<file path="src/rtl/mul_issue_ctrl_pkg.sv">
// Shared types and widths for the multiplier issue sequencer.
package mul_pkg;

  localparam int OP_W   = 32;
  localparam int PROD_W = 64;

  typedef enum logic [1:0] {
    ST_IDLE    = 2'd0,
    ST_SETUP   = 2'd1,
    ST_RUN     = 2'd2,
    ST_RECOVER = 2'd3
  } mul_state_e;

endpackage

</file>
<file path="src/rtl/mul_issue_ctrl_if.sv">
// Operand-in, multiplier-side and product-out signals of the issue sequencer.
interface mul_issue_ctrl_if #(
  parameter int TAG_W = 4
);

  logic                        in_valid;
  logic                        in_ready;
  logic [mul_pkg::OP_W-1:0]    in_x;
  logic [mul_pkg::OP_W-1:0]    in_y;
  logic [TAG_W-1:0]            in_tag;

  logic                        mul;
  logic [mul_pkg::OP_W-1:0]    x;
  logic [mul_pkg::OP_W-1:0]    y;
  logic                        complete;
  logic [mul_pkg::PROD_W-1:0]  result;

  logic                        out_valid;
  logic                        out_ready;
  logic [mul_pkg::PROD_W-1:0]  out_result;
  logic [TAG_W-1:0]            out_tag;
  logic                        out_err;
  logic                        busy;

  modport slave (
    input  in_valid, in_x, in_y, in_tag, complete, result, out_ready,
    output in_ready, mul, x, y, out_valid, out_result, out_tag, out_err, busy
  );

  modport master (
    output in_valid, in_x, in_y, in_tag, complete, result, out_ready,
    input  in_ready, mul, x, y, out_valid, out_result, out_tag, out_err, busy
  );

endinterface

</file>
<file path="src/rtl/mul_issue_ctrl_fifo.sv">
// Operand FIFO: registered storage, push visible to the reader one cycle later,
// push_rdy = !full (held low during reset), no push/pop bypass.
module mul_op_fifo #(
  parameter int DEPTH = 2,
  parameter int W     = 68
) (
  input  logic         clk,
  input  logic         rst,
  input  logic         push_vld,
  output logic         push_rdy,
  input  logic [W-1:0] push_dat,
  input  logic         pop,
  output logic [W-1:0] pop_dat,
  output logic         empty
);

  localparam int PTR_W = $clog2(DEPTH);
  localparam int CNT_W = PTR_W + 1;

  logic [W-1:0]     mem_q [DEPTH];
  logic [W-1:0]     mem_d [DEPTH];
  logic [PTR_W-1:0] wr_ptr_q, wr_ptr_d;
  logic [PTR_W-1:0] rd_ptr_q, rd_ptr_d;
  logic [CNT_W-1:0] cnt_q, cnt_d;
  logic             full;
  logic             do_push;
  logic             do_pop;

  assign full     = (cnt_q == CNT_W'(DEPTH));
  assign empty    = (cnt_q == '0);
  assign push_rdy = !full && !rst;
  assign do_push  = push_vld && push_rdy;
  assign do_pop   = pop && !empty;
  assign pop_dat  = mem_q[rd_ptr_q];

  // Pointers are power-of-two wide, so plain increment wraps modulo DEPTH.
  always_comb begin
    mem_d    = mem_q;
    wr_ptr_d = wr_ptr_q;
    rd_ptr_d = rd_ptr_q;
    if (do_push) begin
      mem_d[wr_ptr_q] = push_dat;
      wr_ptr_d        = wr_ptr_q + PTR_W'(1);
    end
    if (do_pop) begin
      rd_ptr_d = rd_ptr_q + PTR_W'(1);
    end
    cnt_d = cnt_q + CNT_W'(do_push) - CNT_W'(do_pop);
  end

  always_ff @(posedge clk or posedge rst) begin
    if (rst) begin
      for (int i = 0; i < DEPTH; i++) begin
        mem_q[i] <= '0;
      end
      wr_ptr_q <= '0;
      rd_ptr_q <= '0;
      cnt_q    <= '0;
    end else begin
      mem_q    <= mem_d;
      wr_ptr_q <= wr_ptr_d;
      rd_ptr_q <= rd_ptr_d;
      cnt_q    <= cnt_d;
    end
  end

endmodule

</file>
<file path="src/rtl/mul_issue_ctrl.sv">
// Sequences buffered operand pairs through the iterative multiplier: pop, SETUP, RUN (mul=1) until
// complete or timeout, RECOVER; one product per L+3 cycles, no pop while an unconsumed product is held.
module mul_issue_ctrl
  import mul_pkg::*;
#(
  parameter int DEPTH   = 2,
  parameter int TAG_W   = 4,
  parameter int TIMEOUT = 127
) (
  input logic              mul_clk,
  input logic              reset,
  mul_issue_ctrl_if.slave  bus
);

  localparam int TMR_W = $clog2(TIMEOUT + 1);
  localparam int FW    = TAG_W + 2 * OP_W;

  mul_state_e        state_q, state_d;
  logic [OP_W-1:0]   x_q, x_d;
  logic [OP_W-1:0]   y_q, y_d;
  logic [TAG_W-1:0]  tag_q, tag_d;
  logic [TMR_W-1:0]  timer_q, timer_d;
  logic              out_vld_q, out_vld_d;
  logic [PROD_W-1:0] out_res_q, out_res_d;
  logic [TAG_W-1:0]  out_tag_q, out_tag_d;
  logic              out_err_q, out_err_d;

  logic              fifo_pop;
  logic              fifo_empty;
  logic [FW-1:0]     fifo_dat;

  mul_op_fifo #(
    .DEPTH (DEPTH),
    .W     (FW)
  ) u_fifo (
    .clk      (mul_clk),
    .rst      (reset),
    .push_vld (bus.in_valid),
    .push_rdy (bus.in_ready),
    .push_dat ({bus.in_tag, bus.in_y, bus.in_x}),
    .pop      (fifo_pop),
    .pop_dat  (fifo_dat),
    .empty    (fifo_empty)
  );

  always_comb begin
    state_d   = state_q;
    x_d       = x_q;
    y_d       = y_q;
    tag_d     = tag_q;
    timer_d   = timer_q;
    out_vld_d = out_vld_q;
    out_res_d = out_res_q;
    out_tag_d = out_tag_q;
    out_err_d = out_err_q;
    fifo_pop  = 1'b0;

    if (out_vld_q && bus.out_ready) begin
      out_vld_d = 1'b0;
    end

    case (state_q)
      // Issuing only when the output slot is free (or freeing now) means capture never overwrites.
      ST_IDLE: begin
        if (!fifo_empty && (!out_vld_q || bus.out_ready)) begin
          fifo_pop            = 1'b1;
          {tag_d, y_d, x_d}   = fifo_dat;
          state_d             = ST_SETUP;
        end
      end
      ST_SETUP: begin
        timer_d = TMR_W'(1);
        state_d = ST_RUN;
      end
      ST_RUN: begin
        if (bus.complete) begin
          out_res_d = bus.result;
          out_tag_d = tag_q;
          out_err_d = 1'b0;
          out_vld_d = 1'b1;
          state_d   = ST_RECOVER;
        end else if (timer_q == TMR_W'(TIMEOUT)) begin
          out_res_d = '0;
          out_tag_d = tag_q;
          out_err_d = 1'b1;
          out_vld_d = 1'b1;
          state_d   = ST_RECOVER;
        end else begin
          timer_d = timer_q + TMR_W'(1);
        end
      end
      ST_RECOVER: begin
        timer_d = '0;
        state_d = ST_IDLE;
      end
      default: state_d = ST_IDLE;
    endcase
  end

  always_ff @(posedge mul_clk or posedge reset) begin
    if (reset) begin
      state_q   <= ST_IDLE;
      x_q       <= '0;
      y_q       <= '0;
      tag_q     <= '0;
      timer_q   <= '0;
      out_vld_q <= 1'b0;
      out_res_q <= '0;
      out_tag_q <= '0;
      out_err_q <= 1'b0;
    end else begin
      state_q   <= state_d;
      x_q       <= x_d;
      y_q       <= y_d;
      tag_q     <= tag_d;
      timer_q   <= timer_d;
      out_vld_q <= out_vld_d;
      out_res_q <= out_res_d;
      out_tag_q <= out_tag_d;
      out_err_q <= out_err_d;
    end
  end

  // mul decodes straight from the state flop so an async reset drops it at once.
  assign bus.mul        = (state_q == ST_RUN);
  assign bus.x          = x_q;
  assign bus.y          = y_q;
  assign bus.out_valid  = out_vld_q;
  assign bus.out_result = out_res_q;
  assign bus.out_tag    = out_tag_q;
  assign bus.out_err    = out_err_q;
  assign bus.busy       = (state_q != ST_IDLE) || !fifo_empty;

endmodule

</file>
<file path="src/flat_wrapper.sv">
// flat-port wrapper written by rule: the top's interface ports become plain ports
module mul_issue_ctrl_flat import mul_pkg::*;
#(
  parameter int DEPTH   = 2,
  parameter int TAG_W   = 4,
  parameter int TIMEOUT = 127
)
  (mul_clk, reset, bus_in_valid, bus_in_x, bus_in_y, bus_in_tag, bus_complete, bus_result, bus_out_ready, bus_in_ready, bus_mul, bus_x, bus_y, bus_out_valid, bus_out_result, bus_out_tag, bus_out_err, bus_busy);
  mul_issue_ctrl_if #(.TAG_W(TAG_W)) bus_i ();
  input logic mul_clk;
  input logic reset;
  input wire logic [$bits(bus_i.in_valid)-1:0] bus_in_valid;
  input wire logic [$bits(bus_i.in_x)-1:0] bus_in_x;
  input wire logic [$bits(bus_i.in_y)-1:0] bus_in_y;
  input wire logic [$bits(bus_i.in_tag)-1:0] bus_in_tag;
  input wire logic [$bits(bus_i.complete)-1:0] bus_complete;
  input wire logic [$bits(bus_i.result)-1:0] bus_result;
  input wire logic [$bits(bus_i.out_ready)-1:0] bus_out_ready;
  output wire logic [$bits(bus_i.in_ready)-1:0] bus_in_ready;
  output wire logic [$bits(bus_i.mul)-1:0] bus_mul;
  output wire logic [$bits(bus_i.x)-1:0] bus_x;
  output wire logic [$bits(bus_i.y)-1:0] bus_y;
  output wire logic [$bits(bus_i.out_valid)-1:0] bus_out_valid;
  output wire logic [$bits(bus_i.out_result)-1:0] bus_out_result;
  output wire logic [$bits(bus_i.out_tag)-1:0] bus_out_tag;
  output wire logic [$bits(bus_i.out_err)-1:0] bus_out_err;
  output wire logic [$bits(bus_i.busy)-1:0] bus_busy;
  assign bus_i.in_valid = bus_in_valid;
  assign bus_i.in_x = bus_in_x;
  assign bus_i.in_y = bus_in_y;
  assign bus_i.in_tag = bus_in_tag;
  assign bus_i.complete = bus_complete;
  assign bus_i.result = bus_result;
  assign bus_i.out_ready = bus_out_ready;
  assign bus_in_ready = bus_i.in_ready;
  assign bus_mul = bus_i.mul;
  assign bus_x = bus_i.x;
  assign bus_y = bus_i.y;
  assign bus_out_valid = bus_i.out_valid;
  assign bus_out_result = bus_i.out_result;
  assign bus_out_tag = bus_i.out_tag;
  assign bus_out_err = bus_i.out_err;
  assign bus_busy = bus_i.busy;
  mul_issue_ctrl #(.DEPTH(DEPTH), .TAG_W(TAG_W), .TIMEOUT(TIMEOUT)) u_core (.mul_clk(mul_clk), .reset(reset), .bus(bus_i));
endmodule
</file>
<file path="config.mk">
export PLATFORM = asap7
export DESIGN_NAME = mul_issue_ctrl_flat
export DESIGN_NICKNAME = d
export VERILOG_FILES = /design/src/rtl/mul_issue_ctrl_pkg.sv /design/src/rtl/mul_issue_ctrl_if.sv /design/src/rtl/mul_issue_ctrl_fifo.sv /design/src/rtl/mul_issue_ctrl.sv /design/src/flat_wrapper.sv
export SDC_FILE = /design/constraint.sdc
export NUM_CORES = 1
export LEC_CHECK = 0
export ABC_AREA = 1
export BUFFER_PORTS_ARGS = -buffer_cell BUFx4_ASAP7_75t_R
export CORE_ASPECT_RATIO = 1.4
export CORE_MARGIN = 1.5
export CORE_UTILIZATION = 29
export CORNER = TC
export CTS_BUF_LIST = BUFx4_ASAP7_75t_R
export CTS_CLUSTER_SIZE = 10
export DETAILED_ROUTE_END_ITERATION = 10
export GPL_ROUTABILITY_DRIVEN = 0
export PLACE_DENSITY_LB_ADDON = 0.1
export SLEW_MARGIN = 20
export SYNTH_ARGS = -nofsm -noshare
export SYNTH_HDL_FRONTEND = slang
export SYNTH_HIERARCHICAL = 1
export SYNTH_MINIMUM_KEEP_SIZE = 0
export SYNTH_SLANG_ARGS = --single-unit
export TNS_END_PERCENT = 10
</file>
<file path="constraint.sdc">
# times in ps, capacitances in fF
create_clock -name mul_clk -period 800 [get_ports mul_clk]
set_clock_uncertainty 10 [all_clocks]
set_input_delay 0 -clock mul_clk [delete_from_list [all_inputs] [get_ports mul_clk]]
set_output_delay 0 -clock mul_clk [all_outputs]
set_load 10 [all_outputs]
</file>
==> qor.csv <==
metric;value;unit
outcome;finished, final reports clean;
layout_common_cells;818 x BUFx2, 353 x BUFx4, 287 x DFFASRHQNx1, 287 x TIEHIx1, 217 x AO21x1;
hold_violations;0;
vias;16637;
share_comb_of_total_power;56.8;%
power.leakage;218;nW
arrival;553;ps
numClockSinks;287;
hp-class;in2async;
h-tree-depth;2;
syn-cell-area;197;µm²
fmax;2.13;GHz
synth_ff_type;DFFASRHQNx1;
cts_tree;built;
die_w;25.0;µm
switching_share;41.9;%
coreArea;672;µm²
rsz0062_at_grt;false;
post-cts-setup-buffers;0;
cts_buffers;51;
antenna_left;0;
worst_pin_slew;234;ps
max-slew-margin-rel;27.0;%
synth_adder_area_share;0;%
slew_violations;0;
synth-xor-area-share;0.732;%
ios;274;
layoutNonFillerInstCount;2947;
path_class;reg2reg;
grt_pass1_vias;14168;
required;883;ps
synth_area_per_cell;0.147;µm²
layout_commonest_cell;BUFx2;
synth_compound_area_share;17.2;%
drcViolationCount;0;
ys_warn_count;34;
row_count;113;
area_growth;54.4;%
finalCriticalPeriod;470;ps
nNetsFinal;2827;
fin_setup_tns;0;ps
cap_violations;0;
wl_m2;2210;µm
fin_crit_sh;58.8;%
synth_top_area_share;55.1;%
worstPathMaxFanout;88;
cp-end-kind;flip-flop;
path_clk_slew;18;ps
grt_pass1_wl;7770;µm
insertedDiodeCount;0;
wl;5370;µm
start_util;29.4;%
synth.distinct_cells;26;
clockPowerShare;12.5;%
die_height;33.9;µm
p_per_area;8770;mW/mm²
viasPerCell;5.65;
drive_above_1_share;49.2;%
die_area;848;µm²
async_flop_share;100;%
cts_resized;0;
fin_util;45.3;%
cp-start-kind;flip-flop;
wl_m3;2510;µm
setup-violations-final;0;
sequentialPowerShare;30.7;%
p_sw;1.12;mW
p_int;1.55;mW
yosys.area.top_type;DFFASRHQNx1;
dp_hpwl;3130;µm
syn_inst;1338;
port-buffer-count;273;
wl_m4;463;µm
grt_start_max_net_pins;110;
synth.top_cells.by_area;DFFASRHQNx1 55%, AO21x1 9.6%, NOR2x1 9.4%;
dpl.cell_count;2043;
wl_per_cell;1.82;µm
seq_area_frac_synth;55.1;%
grtUsageTotal;7.12;%
synth-simple-area-share;17.0;%
synth_comb_area_leader;compound AO/OA/AOI/OAI gates;
insertion_delay;102;ps
synth-seq-cells;287;
drt-initial-drc-count;224;
cts_hold_buf;429;
ir_drop;4270;µV
root_buffer;BUFx4;
overflow;0;
firstDrtPassIters;4;
clock_path_buffers;3;
nFillCells;3549;
==> final cells by class <==
type / count / area (µm²) / area share [%]
Multi-Input combinational cell: 741 / 68.8 / 22.6
Tie cell: 287 / 12.6 / 4.12
Sequential cell: 287 / 109 / 35.7
Clock buffer: 80 / 8.16 / 2.68
Timing Repair Buffer: 1104 / 89.7 / 29.5
Clock inverter: 4 / 0.233 / 0.0766
Tap cell: 226 / 6.59 / 2.16
Inverter: 218 / 9.67 / 3.17
==> cell families after synthesis <==
logic type | after synthesis
AOI/OAI and AO/OA | 359
buffers and inverters | 308
and+or+nand+nor | 373
xor gates and xnor gates | 9
DFF | 287
other | 2
==> metal layers <==
layer | part of all wire [%] | vias to the layer above | global-route usage (%)
M1 | - | 6644 | -
M2 | 41 | 9124 | 16.9
M3 | 47 | 718 | 13.5
M4 | 8.6 | 151 | 2.57
M5 | 3.5 | 0 | 2.05
M6 | 0 | 0 | 0
M7 | 0 | - | 0
==> cells in the mapped netlist (7+ instances only) <==
master,instances
BUFx6f,25
AOI21x1,7
XOR2x2,8
NOR2x1,212
INVx1,215
AND3x1,131
AO21x1,217
DFFASRHQNx1,287
AO21x2,120
BUFx2,43
BUFx3,12
NAND2x1,10
OAI21x1,13
BUFx12f,7
==> sequential cells by signal (all words and copies together) (netlist names) <==
register                count
u_core/state_q              2
u_core/u_fifo/mem_q       136
u_core/u_fifo/rd_ptr_q      1
u_core/u_fifo/cnt_q         2
u_core/bus.y               32
u_core/u_fifo/wr_ptr_q      1
u_core/timer_q              7
u_core/bus.x               32
u_core/bus.out_valid        1
u_core/bus.out_err          1
u_core/bus.out_result      64
u_core/tag_q                4
u_core/bus.out_tag          4
==> worst max-delay path, cell delays in order (launching register included) <==
cell and delay [ps]:
DFFASRHQNx1 81, INVx2 18, AOI21x1 30, NAND2x2 18, NOR2x2 100, BUFx10 77, NOR2x1 27, AO21x1 27
BUFx2 20
==> power by group through the flow <==
| stage | Combinational, mW | Sequential (mW) | Clock (mW) |
|---|---|---|---|
| floorplan | 1.12 | 0.819 | 0 |
| global route | 1.59 | 0.831 | 0.360 |
| finish | 1.52 | 0.820 | 0.333 |
| CTS | 1.43 | 0.820 | 0.342 |
| detailed placement | 1.34 | 0.830 | 0 |
| global placement | 1.33 | 0.830 | 0 |
==> per-stage QoR <==
step | hold slack [ps] | setup slack (ps) | total power, mW | instance area (µm²)
CTS | -80.9 | 331 | 2.59 | 275
global route | 0.227 | 307 | 2.78 | 305
detailed placement | 12.9 | 333 | 2.17 | 236
global placement | 12.4 | 341 | 2.16 | 236
finish | 8.44 | 330 | 2.67 | 305
floorplan | -13.3 | 184 | 1.94 | 210
==> path summary, 6_finish.rpt <==
kind                                         from                        to  slack, ps  cells after the start
max                        u_core/u_fifo/cnt_q[1]   u_core/u_fifo/mem_q[21]        330                      8
max reg2reg                u_core/u_fifo/cnt_q[1]   u_core/u_fifo/mem_q[21]        330                      8
min                                         reset   u_core/u_fifo/mem_q[56]          8                      7
max in group asynchronous                   reset  u_core/u_fifo/mem_q[111]        613                      8
min in group mul_clk                bus_result[3]  u_core/bus.out_result[3]         16                      8
min reg2reg                       u_core/tag_q[3]     u_core/bus.out_tag[3]         46                      1
Note: power is estimated with default switching activity, not from simulation.
